$ cat src/rtl/lfsr_pkg.sv
// Shared constants, types and the LFSR step rule for lfsr_share_ctrl.
// The x^10+x^7+1 step includes the all-zero lock-up guard.
package lfsr_pkg;

  localparam int LFSR_W      = 10;
  localparam int TAP_HI      = 9;
  localparam int TAP_LO      = 6;
  localparam int LFSR_PERIOD = 1023;

  typedef logic [LFSR_W-1:0] lfsr_t;

  typedef enum logic [1:0] {
    IDLE,
    SERVE,
    RESEED
  } ctrl_state_e;

  // An all-zero state can never leave zero, so the step restarts from the seed instead.
  function automatic lfsr_t lfsr_next(input lfsr_t s, input lfsr_t seed);
    if (s == '0) return seed;
    return {s[LFSR_W-2:0], s[TAP_HI] ^ s[TAP_LO]};
  endfunction

endpackage

$ cat src/rtl/lfsr_step_core.sv
// 10-bit Fibonacci LFSR register with load and step enable.
// Load wins over step; with neither asserted the state holds.
module lfsr_step_core
  import lfsr_pkg::*;
#(
  parameter lfsr_t SEED = 10'h200
) (
  input  logic  clk,
  input  logic  rst,
  input  logic  i_step,
  input  logic  i_load,
  input  lfsr_t i_load_val,
  output lfsr_t o_state
);

  lfsr_t r_state;

  // NOTE: sequential state uses non-blocking assignments so every flop samples pre-edge values.
  always_ff @(posedge clk) begin
    if (rst) begin
      r_state <= SEED;
    end else if (i_load) begin
      r_state <= i_load_val;
    end else if (i_step) begin
      r_state <= lfsr_next(r_state, SEED);
    end
  end

  assign o_state = r_state;

endmodule

$ cat src/rtl/lfsr_share_ctrl.sv
// Round-robin sharing of one LFSR among NUM_REQ requesters, with runtime reseed.
// Optional period checker built when LFSR_PERIOD_CHK_EN is defined.
module lfsr_share_ctrl
  import lfsr_pkg::*;
#(
  parameter int    NUM_REQ = 4,
  parameter lfsr_t SEED    = 10'h200
) (
  input  logic                       clk,
  input  logic                       rst,
  input  logic [NUM_REQ-1:0]         req,
  output logic [NUM_REQ-1:0]         gnt,
  output logic                       rnd_valid,
  output logic [LFSR_W-1:0]          rnd_data,
  output logic [$clog2(NUM_REQ)-1:0] rnd_id,
  input  logic                       seed_load,
  input  logic [LFSR_W-1:0]          seed_val,
  output logic                       busy,
  output logic                       period_wrap
);

  localparam int ID_W = $clog2(NUM_REQ);

  ctrl_state_e          r_state;
  ctrl_state_e          w_state_nxt;
  logic [ID_W-1:0]      r_ptr;
  logic [ID_W-1:0]      w_win_idx;
  logic [ID_W-1:0]      w_ptr_nxt;
  logic                 w_win_vld;
  logic                 w_grant;
  logic [NUM_REQ-1:0]   r_gnt;
  lfsr_t                r_rnd_data;
  logic [ID_W-1:0]      r_rnd_id;
  lfsr_t                w_lfsr;
  lfsr_t                w_load_val;

  assign w_load_val = (seed_val == '0) ? SEED : seed_val;

  lfsr_step_core #(
    .SEED (SEED)
  ) u_core (
    .clk        (clk),
    .rst        (rst),
    .i_step     (w_grant),
    .i_load     (seed_load),
    .i_load_val (w_load_val),
    .o_state    (w_lfsr)
  );

  // Search begins at r_ptr (one past the last winner) and wraps to 0.
  always_comb begin
    int idx;
    idx       = 0;
    w_win_vld = 1'b0;
    w_win_idx = '0;
    for (int k = 0; k < NUM_REQ; k++) begin
      idx = int'(r_ptr) + k;
      if (idx >= NUM_REQ) idx = idx - NUM_REQ;
      if (!w_win_vld && req[ID_W'(idx)]) begin
        w_win_vld = 1'b1;
        w_win_idx = ID_W'(idx);
      end
    end
  end

  assign w_ptr_nxt = (w_win_idx == ID_W'(NUM_REQ - 1)) ? '0 : w_win_idx + 1'b1;

  always_comb begin
    // NOTE: every output of this block gets a default first so no latch is inferred.
    w_state_nxt = r_state;
    w_grant     = 1'b0;
    if (seed_load) begin
      w_state_nxt = RESEED;
    end else begin
      unique case (r_state)
        IDLE: begin
          if (w_win_vld) begin
            w_state_nxt = SERVE;
            w_grant     = 1'b1;
          end
        end
        SERVE: begin
          if (w_win_vld) w_grant = 1'b1;
          else           w_state_nxt = IDLE;
        end
        RESEED: begin
          w_state_nxt = w_win_vld ? SERVE : IDLE;
          w_grant     = w_win_vld;
        end
        default: w_state_nxt = IDLE;
      endcase
    end
  end

  always_ff @(posedge clk) begin
    if (rst) begin
      r_state    <= IDLE;
      r_ptr      <= '0;
      r_gnt      <= '0;
      r_rnd_data <= '0;
      r_rnd_id   <= '0;
    end else begin
      r_state <= w_state_nxt;
      r_gnt   <= '0;
      if (w_grant) begin
        r_gnt      <= NUM_REQ'(1) << w_win_idx;
        r_rnd_data <= w_lfsr;
        r_rnd_id   <= w_win_idx;
        r_ptr      <= w_ptr_nxt;
      end
    end
  end

  assign gnt       = r_gnt;
  assign rnd_valid = |r_gnt;
  assign rnd_data  = r_rnd_data;
  assign rnd_id    = r_rnd_id;
  assign busy      = (r_state == RESEED);

`ifdef LFSR_PERIOD_CHK_EN
  logic [LFSR_W-1:0] r_step_cnt;
  lfsr_t             r_seed_ref;
  logic              r_period_wrap;

  // The count runs modulo the period so every later wrap also lands on 1023.
  always_ff @(posedge clk) begin
    if (rst) begin
      r_step_cnt    <= '0;
      r_seed_ref    <= SEED;
      r_period_wrap <= 1'b0;
    end else if (seed_load) begin
      r_step_cnt    <= '0;
      r_seed_ref    <= w_load_val;
      r_period_wrap <= 1'b0;
    end else begin
      r_period_wrap <= w_grant && (lfsr_next(w_lfsr, SEED) == r_seed_ref);
      if (w_grant) begin
        r_step_cnt <= (r_step_cnt == LFSR_W'(LFSR_PERIOD)) ? LFSR_W'(1) : r_step_cnt + 1'b1;
      end
    end
  end

  assign period_wrap = r_period_wrap;

`ifndef SYNTHESIS
  a_period_len : assert property (@(posedge clk) disable iff (rst)
    r_period_wrap |-> (r_step_cnt == LFSR_W'(LFSR_PERIOD)))
    else $error("period_wrap with step count %0d", r_step_cnt);
`endif
`else
  assign period_wrap = 1'b0;
`endif

endmodule
$ cat config.mk
export PLATFORM = asap7
export DESIGN_NAME = lfsr_share_ctrl
export DESIGN_NICKNAME = d
export VERILOG_FILES = /design/src/rtl/lfsr_pkg.sv /design/src/rtl/lfsr_step_core.sv /design/src/rtl/lfsr_share_ctrl.sv
export SDC_FILE = /design/constraint.sdc
export NUM_CORES = 1
export LEC_CHECK = 0
export BUFFER_PORTS_ARGS = -buffer_cell BUFx4_ASAP7_75t_R
export CAP_MARGIN = 20
export CELL_PAD_IN_SITES_DETAIL_PLACEMENT = 0
export CELL_PAD_IN_SITES_GLOBAL_PLACEMENT = 1
export CORE_ASPECT_RATIO = 2
export CORE_MARGIN = 1.2
export CORE_UTILIZATION = 45
export CORNER = BC
export CTS_CLUSTER_DIAMETER = 30
export DETAILED_ROUTE_END_ITERATION = 8
export GPL_TIMING_DRIVEN = 0
export PLACE_DENSITY = 0.95
export SLEW_MARGIN = 10
export SYNTH_ARGS = -nofsm -noshare
export SYNTH_HDL_FRONTEND = slang
export SYNTH_HIERARCHICAL = 1
export SYNTH_MINIMUM_KEEP_SIZE = 0
export SYNTH_SLANG_ARGS = --single-unit
$ cat constraint.sdc
# times in ps, capacitances in fF
create_clock -name clk -period 335 [get_ports clk]
set_input_delay 67 -clock clk [delete_from_list [all_inputs] [get_ports clk]]
set_output_delay 67 -clock clk [all_outputs]
set_load 2 [all_outputs]
==> metrics.txt, run 1 <==
GR Layer Usage M3 0.131; Placed Cells 284; Power Dens Cells 13200 nW/um^2; clock-pin slew on the worst setup and hold paths 21 ps; final setup vio count 0; post-synthesis to final-layout area growth 30.8%; dominant cells by area after synthesis DFFHQNx1, OA211x2, INVx1; Clk pwr share 0.362; worst slack at placement 76.2 ps; num ports 36; global-route wire length before repair 636 microns; Placed Area 27.1 sq um; post-synth top area share 0.404; hold wc startpoint rst; RR Startpoint r_state[0]$_SDFFE_PP0P_; worst hold path class in2reg; DR iter-0 viols 43; CTS Hold Bufs 0; TNS Setup 0 ps; status complete, no violations; TritonCTS clock tree built; fraction of layout cells with a size suffix above 1 0.482; fin crit period 217 ps; total chip power 0.375 mW; largest net degree at the start of global routing 13; via/cell ratio 5.26; Slew headroom 0.867; Buf/Inv on CP 4; Gate power share 0.231; WHS 43.5 ps; Worst path slowest cell OR4x1; Fin. Hold Viols 0; M2 Wirelength 118 microns; GP Congestion 0.467; Synthesized Nets 197; DR DRC count 0; Total Wirelength 384 microns; Net Sw Frac 0.245; ant diodes 0; yosys warns 33; total clock sinks 30; fin nets 238; Max Clock Skew 2.82 ps; DR WL M3 212 microns; Num CTS Buffers 5; Initial Utilization 0.471; number of max-cap violations 0; H-tree levels 2; FMAX 4620 MHz; Worst Path Arrival 245 ps; crit start category input pin; internal power 0.283 mW; number of global-route vias before repair 1529; final instance area 28.3 sq um; post-cts sizing count 0; Die Area 89.1 sq um; Top Usage Layer GRT M3; Max Slew Vio Count 0; Crit path max-delay family simple AND/OR/NAND/NOR gates; FP Rows 35; area of the mapped netlist 21.6 sq um; Clock Latency Late Sink 37 ps; switching power 0.0918 mW; crit end category register; Largest stage delay, worst path 31 ps; Synth cell types 28; top cell type by total area after synthesis DFFHQNx1; total core area 45.9 sq um; PnR worst setup slack 118 ps; CP Class in2reg; worst-path cell chain BUFx4 -> OR4x1 -> NAND2x2 -> INVx5 -> BUFx12f -> BUFx3 -> NAND2x1 -> OA211x2 -> AO21x1 -> AND2x2; Finished Layout Cells 292; RSZ-0062 raised after global routing no; WL per Instance 1.32 microns; final core utilization 0.616; wire length on M4 36 microns; number of port buffers 34; Seq/Total Area, Yosys 0.404; setup bufs post-CTS 0; Tcrit/Tclk final 0.647; Post-DP HPWL 325 microns; VDD IR-drop max 5.64 mV; #FFs+latches synth 30; Reg power frac 0.407; CP startpoint req[2]; root buffer cell BUFx2; crit-path max FO 12; syn_area_per_cell 0.120 sq um; Pleak 17.8 nW; Clock Path Buffers 2; WP data required 364 ps; GRT Total Usage 0.0570; GR Util M4 0.0256; Vias 1536; Die W 7.30 microns; Worst Tran Pin Value 42.7 ps; Final ANT Viol Nets 0; Syn Inst Count 180; Initial DRT Pass Iterations 2; M2 Use GR 0.0901; GR Overflow Total 0; die outline height 12.2 microns
## sequential cells by signal, indices dropped and copies added, names as in the netlist
register and cells:
rnd_data 10, u_core/o_state 10, gnt 4, r_ptr 2, r_state 2, rnd_id 2
## Yosys cell counts
| cell type | number |
|---|---|
| AND2x2 | 12 |
| AND2x4 | 1 |
| AND3x1 | 3 |
| AND4x1 | 2 |
| AND5x1 | 1 |
| AO21x1 | 13 |
| AO32x1 | 1 |
| AOI211x1 | 1 |
| AOI21x1 | 1 |
| BUFx12f | 1 |
| BUFx2 | 6 |
| BUFx3 | 1 |
| BUFx6f | 1 |
| DFFHQNx1 | 30 |
| INVx1 | 38 |
| INVx5 | 1 |
| NAND2x1 | 14 |
| NAND2x2 | 1 |
| NOR2x1 | 2 |
| OA211x2 | 23 |
| OA21x2 | 4 |
| OAI21x1 | 1 |
| OR2x2 | 11 |
| OR3x1 | 3 |
| OR4x1 | 4 |
| OR4x2 | 1 |
| TIELOx1 | 1 |
| XNOR2x2 | 2 |
## path summary, 6_finish.rpt
check	endpoint	slack, ps	depth (start not counted)
hold reg to reg	r_ptr[0]$_SDFFE_PP0P_	46	1
setup reg to reg	u_core/o_state[6]$_SDFFE_PP0P_	141	9
setup / recovery	u_core/o_state[6]$_SDFFE_PP0P_	118	10
hold / removal	r_ptr[0]$_SDFFE_PP0P_	44	2
## cells by family after synthesis
kind of cell,count (synthesis),synth area share
other,1,0.00202
buffers and inverters,48,0.125
AND/OR/NAND/NOR,55,0.235
XOR/XNOR,2,0.0148
AO/OA/AOI/OAI,44,0.220
flip-flops,30,0.404
## power by group through the flow
stage          clock [mW]  sequential, mW  combinational, mW
2_1_floorplan           0           0.157             0.0628
3_3_place_gp            0           0.158             0.0868
3_5_place_dp            0           0.158             0.0872
4_1_cts             0.137           0.152             0.0874
5_1_grt             0.141           0.153             0.0908
6_report            0.136           0.152             0.0867
## routing by layer
| metal | part of all wire | vias up |
|---|---|---|
| M1 | - | 664 |
| M2 | 0.31 | 785 |
| M3 | 0.55 | 68 |
| M4 | 0.094 | 19 |
| M5 | 0.044 | 0 |
| M6 | 0 | 0 |
| M7 | 0 | - |
## area by class of cell
class	instances	area [sq um]
Clock buffer	8	1.15
Buffer	9	0.933
Fill cell	248	17.6
Timing Repair Buffer	34	3.47
Tap cell	70	2.04
Multi-Input combinational cell	101	10.1
Inverter	39	1.76
Sequential cell	30	8.75
Tie cell	1	0.0437
## layout by cell type, fill, tap and decap left out
cell type,n
AO32x1,1
BUFx4f,1
XNOR2x2,2
AOI21x1,1
BUFx6f,1
BUFx4,34
OAI21x1,1
OR4x1,4
AND3x1,3
TIELOx1,1
AO21x1,13
AND2x2,12
BUFx24,1
NOR2x1,2
OR2x2,11
BUFx2,11
NAND2x1,14
DFFHQNx1,30
INVx5,1
NAND2x2,1
AND4x1,2
BUFx3,1
OA21x2,4
BUFx12,1
AND5x1,1
OR4x2,1
INVx1,38
OR3x1,3
BUFx12f,1
AOI211x1,1
AND2x4,1
OA211x2,23
(Power assumes the default switching activity.)
==> inputs of run 2 (changes only) <==
--- a/config.mk
+++ b/config.mk
@@ -11,12 +11,12 @@
 export CELL_PAD_IN_SITES_GLOBAL_PLACEMENT = 1
 export CORE_ASPECT_RATIO = 2
 export CORE_MARGIN = 1.2
-export CORE_UTILIZATION = 45
+export CORE_UTILIZATION = 42
 export CORNER = BC
 export CTS_CLUSTER_DIAMETER = 30
 export DETAILED_ROUTE_END_ITERATION = 8
 export GPL_TIMING_DRIVEN = 0
-export PLACE_DENSITY = 0.95
+export PLACE_DENSITY = 0.92
 export SLEW_MARGIN = 10
 export SYNTH_ARGS = -nofsm -noshare
 export SYNTH_HDL_FRONTEND = slang
==> constraint.sdc (replaced) <==
# times in ps, capacitances in fF
create_clock -name clk -period 210 [get_ports clk]
set_input_delay 42 -clock clk [delete_from_list [all_inputs] [get_ports clk]]
set_output_delay 42 -clock clk [all_outputs]
set_load 2 [all_outputs]
==> run 2 against run 1 <==
Against the previous run:
- sequential cell count unchanged
- sequential share of layout area shrank 0.13 points
- clock-buffer cell count stayed put
- design area increased by 0.41%
- setup slack lost 100 ps
- power increased by 60%
- wire length up 2.9%
- global-route usage down 0.30 points
- critical path depth is 1 lower
- via count shrank 0.59%
- largest cell class unchanged
- highest routed layer unchanged
==> metrics.txt, run 2 (synthesis gave the netlist of run 1 again) <==
status complete, no violations; largest net degree at the start of global routing 13 (unchanged); clock-pin slew on the worst setup and hold paths 22 ps (about the same); FMAX 5140 MHz; internal power 0.451 mW (+60%); Die Area 93.8 sq um (+5.2%); FP Rows 37 (+5.7%); Buf/Inv on CP 3 (-1); Net Sw Frac 0.246 (+0.000640); Worst Path Arrival 224 ps (-21 ps); Largest stage delay, worst path 40 ps (+9 ps); number of global-route vias before repair 1583 (+3.5%); number of port buffers 34 (unchanged); GP Congestion 0.472 (+1.2%); total clock sinks 30 (unchanged); Max Slew Vio Count 0 (unchanged); Num CTS Buffers 5 (unchanged); worst-path cell chain OA21x2 -> NAND2x2 -> INVx5 -> BUFx12f -> BUFx3 -> NAND2x1 -> OA211x2 -> AO21x1 -> AND2x2; commonest non-fill, non-tap cells in the layout INVx1, BUFx4, DFFHQNx1; Clock Path Buffers 2 (unchanged); TNS Setup 0 ps (unchanged); worst hold path class in2reg; switching power 0.147 mW (+60%); root buffer cell BUFx2; setup bufs post-CTS 0 (unchanged); CP Class reg2reg; TritonCTS clock tree built; Initial Utilization 0.431 (-0.0398); VDD IR-drop max 11.6 mV (+110%); die outline height 12.6 microns (+2.8%); fraction of layout cells with a size suffix above 1 0.482 (unchanged); num ports 36 (unchanged); Worst Tran Pin Value 42.7 ps (+0.0276 ps); Tcrit/Tclk final 0.926; Placed Area 27.3 sq um (+0.43%); total chip power 0.598 mW (+60%); final setup vio count 0 (unchanged); WP data required 239 ps (-124 ps); Die W 7.48 microns (+2.4%); total core area 50.2 sq um (+9.2%); WL per Instance 1.33 microns (+1.5%); Initial DRT Pass Iterations 3 (+1); crit-path max FO 12 (unchanged); post-synthesis to final-layout area growth 31.3%; WHS 19.5 ps (-24.0 ps); Slew headroom 0.867 (about the same); number of max-cap violations 0 (unchanged); Crit path max-delay family compound AO/OA/AOI/OAI gates; RSZ-0062 raised after global routing no; post-cts sizing count 0 (unchanged); fin crit period 194 ps; Pleak 17.8 nW (unchanged); Clock Latency Late Sink 37 ps (about the same); DR iter-0 viols 19 (-56%); Worst path slowest cell DFFHQNx1; Total Wirelength 395 microns (+2.9%); Clk pwr share 0.362 (about the same); most common cell after layout, fill and taps aside INVx1; Placed Cells 288 (+1.4%); Power Dens Cells 21000 nW/um^2 (+59%); GR Overflow Total 0 (unchanged); CTS Hold Bufs 0 (unchanged); Finished Layout Cells 296 (+1.4%); Vias 1527 (-0.59%); DR DRC count 0 (unchanged); Gate power share 0.232 (about the same); Final ANT Viol Nets 0 (unchanged); H-tree levels 2 (unchanged); final instance area 28.4 sq um (+0.41%); Fin. Hold Viols 0 (unchanged); GRT Total Usage 0.0540 (-0.00298); fin nets 238 (unchanged); Reg power frac 0.407 (about the same); global-route wire length before repair 669 microns (+5.2%); Max Clock Skew 2.99 ps (+0.173 ps); crit end category register; via/cell ratio 5.16 (-1.9%); crit start category register; Post-DP HPWL 334 microns (+2.7%); ant diodes 0 (unchanged)
-- run 2: cell counts in the layout (fill, tap and decap cells not counted) --
Identical to the previous run, type by type.
-- run 2: worst paths after layout --
| check | from | end | slack, ps | depth (start not counted) |
|---|---|---|---|---|
| max reg2reg | r_state[0]$_SDFFE_PP0P_ | u_core/o_state[4]$_SDFFE_PP0P_ | 16 | 9 |
| min reg2reg | r_ptr[0]$_SDFFE_PP0P_ | r_ptr[0]$_SDFFE_PP0P_ | 47 | 1 |
| min | rst | r_ptr[0]$_SDFFE_PP0P_ | 20 | 2 |
| max | r_state[0]$_SDFFE_PP0P_ | u_core/o_state[4]$_SDFFE_PP0P_ | 16 | 9 |
-- run 2: layer usage --
layer  vias to the layer above  track usage  wire length (microns)
M2                         793       0.0886                    131
M7                           -            0                      0
M6                           0            0                      0
M4                          16       0.0160                     22
M5                           0       0.0234                     17
M3                          54        0.130                    224
M1                         664            -                      -
-- run 2: area by class of cell --
cell class,count,area (sq um)
Clock buffer,8,1.15
Tie cell,1,0.0437
Timing Repair Buffer,34,3.47
Sequential cell,30,8.75
Fill cell,280,21.8
Inverter,39,1.76
Buffer,9,0.933
Multi-Input combinational cell,101,10.1
Tap cell,74,2.16
-- run 2: stage by stage --
step                      setup WS [ps]   util
after global routing               8.83  0.566
after detailed placement          -25.4  0.543
after floorplan                    4.60      -
after global placement            -24.6  0.543
final                              15.6  0.566
after CTS                          16.6  0.566
-- run 2: power by group through the flow --
stage / Clock (mW) / Combinational, mW / Sequential, mW
finish: 0.216 / 0.139 / 0.243
global route: 0.224 / 0.145 / 0.244
CTS: 0.218 / 0.140 / 0.243
detailed placement: 0 / 0.139 / 0.251
global placement: 0 / 0.139 / 0.251
floorplan: 0 / 0.100 / 0.250
-- run 2: worst register-to-register path: stages, from the launching register on --
cell and delay (ps):
DFFHQNx1 40, OA21x2 22, NAND2x2 17, INVx5 13, BUFx12f 16, BUFx3 24
NAND2x1 11, OA211x2 20, AO21x1 11, AND2x2 14
==> inputs of run 3 (changes only) <==
--- a/config.mk
+++ b/config.mk
@@ -5,13 +5,14 @@
 export SDC_FILE = /design/constraint.sdc
 export NUM_CORES = 1
 export LEC_CHECK = 0
+export ABC_AREA = 1
 export BUFFER_PORTS_ARGS = -buffer_cell BUFx4_ASAP7_75t_R
 export CAP_MARGIN = 20
 export CELL_PAD_IN_SITES_DETAIL_PLACEMENT = 0
 export CELL_PAD_IN_SITES_GLOBAL_PLACEMENT = 1
 export CORE_ASPECT_RATIO = 2
 export CORE_MARGIN = 1.2
-export CORE_UTILIZATION = 42
+export CORE_UTILIZATION = 44
 export CORNER = BC
 export CTS_CLUSTER_DIAMETER = 30
 export DETAILED_ROUTE_END_ITERATION = 8
==> run 3 against run 2 <==
Against the previous run:
- the flow now finishes with violations (negative setup slack)
- critical path depth increased by 3
- sequential power increased by 8.2%
- synthesized area increased by 20%
- via count increased by 14%
- clock skew increased by 0.21 ps
- sequential share of layout area decreased by 5.7 points
==> metrics.txt, run 3 <==
Synthesized Nets 222 (+13%); largest net degree at the start of global routing 12 (-1); number of global-route vias before repair 1839 (+16%); GP Congestion 0.522 (+11%); VDD IR-drop max 15.5 mV (+33%); Seq/Total Area, Yosys 0.337 (-0.0676); post-synthesis to final-layout area growth 34.3%; Slew headroom 0.878 (+0.0116); syn_area_per_cell 0.127 sq um (+5.4%); worst hold stages 2 (unchanged); FF+latch area 8.75 sq um (unchanged); Hold EP r_ptr[0]$_SDFFE_PP0P_; H-tree levels 2 (unchanged); Worst Tran Pin Value 39.0 ps (-3.70 ps); Clock Latency Late Sink 38 ps (about the same); Finished Layout Cells 341 (+15%); crit end category register; GRT Total Usage 0.0583 (+0.00432); RR Startpoint r_ptr[0]$_SDFFE_PP0P_; Die Area 104 sq um (+11%); area of the multi-input gates 14.4 sq um (+42%); WL per Instance 1.37 microns (+2.6%); root buffer cell BUFx2; final setup vio count 3 (+3); hold wc startpoint rst; Max Clock Skew 3.20 ps (+0.211 ps); fill count 316 (+13%); Clock Path Buffers 2 (unchanged); post-synth top area share 0.337 (-0.0676); Post-DP HPWL 404 microns (+21%); #FFs+latches synth 30 (unchanged); Num CTS Buffers 5 (unchanged); Die W 7.83 microns (+4.8%); clock-pin slew on the worst setup and hold paths 23 ps (about the same); Synth cell types 30 (+7.1%); Initial Utilization 0.462 (+0.0303); Total Wirelength 467 microns (+18%); CP Class reg2reg; predominant post-synthesis flop cell DFFHQNx1; fraction of layout cells with a size suffix above 1 0.445 (-0.0371); crit-path max FO 8 (-4); Max Slew Vio Count 0 (unchanged); total clock sinks 30 (unchanged); fin crit period 214 ps (+19.9 ps); fin nets 279 (+17%); die outline height 13.3 microns (+5.7%); Power Dens Cells 25800 nW/um^2 (+23%); Placed Cells 317 (+10%); number of max-cap violations 0 (unchanged); Final ANT Viol Nets 0 (unchanged); PnR worst setup slack -4.33 ps (-19.9 ps); DR iter-0 viols 8 (-11); WP data required 241 ps (+2 ps); dominant cells by area after synthesis DFFHQNx1, INVx1, NAND2x1; number of port buffers 34 (unchanged); area of the mapped netlist 26.0 sq um (+20%); worst hold path class in2reg; global-route wire length before repair 772 microns (+15%); WHS 18.9 ps (-0.594 ps); Tcrit/Tclk final 1.02 (+0.0949); most frequent cell after synthesis INVx1; TNS Setup -7.94 ps (-7.94 ps); FF-to-FF End u_core/o_state[8]$_SDFFE_PP0P_; via/cell ratio 5.12 (-0.80%); asr flop ratio synth 0 (unchanged); Syn Inst Count 205 (+14%); crit start category register; FP Rows 39 (+5.4%); total core area 56.3 sq um (+12%); num ports 36 (unchanged); commonest non-fill, non-tap cells in the layout INVx1, BUFx4, DFFHQNx1; Post-synth top cells INVx1, DFFHQNx1, NAND2x1; violated checks negative setup slack; DR DRC count 0 (unchanged); Worst Path Arrival 245 ps (+22 ps); top cell type by total area after synthesis DFFHQNx1; r2r setup slk -4 ps (-20 ps); Vias 1745 (+14%); RSZ-0062 raised after global routing yes; ant diodes 0 (unchanged); Initial DRT Pass Iterations 2 (-1); Pleak 21.8 nW (+23%); TritonCTS clock tree built; status finished with violations; GR Overflow Total 0 (unchanged); Fin. Hold Viols 0 (unchanged); yosys warns 33 (unchanged); FMAX 4670 MHz (-9.3%); most common cell after layout, fill and taps aside INVx1; Reg2Reg Depth 12 (+3); final core utilization 0.620 (+0.0534); worst slack at placement -24.7 ps (+0.733 ps)
[run 3: changes by cell type after synthesis, sizes merged, moves of 3 or more]
cell / previous run / this run
AND2: 13 / 6
AO21: 13 / 3
AO22: 0 / 10
AOI21: 1 / 14
AOI22: 0 / 6
BUF: 9 / 6
INV: 39 / 45
NAND2: 15 / 30
NOR2: 2 / 25
OA211: 23 / 0
OAI21: 1 / 12
OR2: 11 / 0
OR3: 3 / 0
OR4: 5 / 2
[run 3: how the worst max path moves through the flow]
stage                               start                        endpoint  slack (ps)  cells past startpoint
finish              r_ptr[0]$_SDFFE_PP0P_  u_core/o_state[8]$_SDFFE_PP0P_          -4                     12
global route        r_ptr[0]$_SDFFE_PP0P_  u_core/o_state[8]$_SDFFE_PP0P_          -9                     13
CTS                 r_ptr[0]$_SDFFE_PP0P_  u_core/o_state[0]$_SDFFE_PP0P_        -0.8                     13
detailed placement  r_ptr[0]$_SDFFE_PP0P_  u_core/o_state[0]$_SDFFE_PP0P_         -25                     13
global placement    r_ptr[0]$_SDFFE_PP0P_  u_core/o_state[0]$_SDFFE_PP0P_         -22                     13
floorplan           r_ptr[0]$_SDFFE_PP0P_  u_core/o_state[0]$_SDFFE_PP0P_          -6                     13
[run 3: kinds of logic after synthesis]
family | share of synthesized area
DFF | 0.337
buffers and inverters | 0.114
xor gates and xnor gates | 0.0123
other | 0.00168
and+or+nand+nor | 0.282
AOI/OAI and AO/OA | 0.253
[run 3: critical path, cell delays in order, from the launching register on]
cell and delay, ps:
DFFHQNx1 40, BUFx12 22, NAND2x1 20, NAND2x2 11, NOR2x2 14, NAND2x2 9
NAND2x2 12, INVx3 9, INVx3 7, NOR2x2 14, BUFx3 17, AOI21x1 9
OA21x2 17
[run 3: stage by stage]
stage / instance area, sq um / total power [mW]
5_1_grt: 34.9 / 0.928
3_5_place_dp: 31.9 / 0.640
2_1_floorplan: 26.1 / 0.572
3_3_place_gp: 31.9 / 0.638
6_report: 34.9 / 0.901
4_1_cts: 34.0 / 0.892
[run 3: metal layers]
metal / GRT usage / routed length, microns
M2: 0.0857 / 132
M3: 0.147 / 289
M4: 0.0220 / 29
M5: 0.0205 / 15
M6: 0 / 0
M7: 0 / 0
[run 3: cell type report]
type                            instances  share of cell area
Multi-Input combinational cell        123               0.414
Timing Repair Buffer                   50               0.145
Clock inverter                          1             0.00209
Clock buffer                            7              0.0355
Inverter                               45              0.0631
Tie cell                                1             0.00125
Buffer                                  6              0.0234
Sequential cell                        30               0.251
Tap cell                               78              0.0652
[run 3: repair_timing]
item,4_1_cts,5_1_grt
endpoints found under the setup margin,11,20
pin swaps,5,16
gates resized for setup,1,4
gates cloned,0,0
hold buffers,0,0
setup buffers,8,8
[run 3: where the power goes]
group / total [mW] / switching (mW) / internal (mW)
sequential: 0.263 / 0.0142 / 0.249
combinational: 0.392 / 0.229 / 0.163
clock: 0.246 / 0.0850 / 0.161
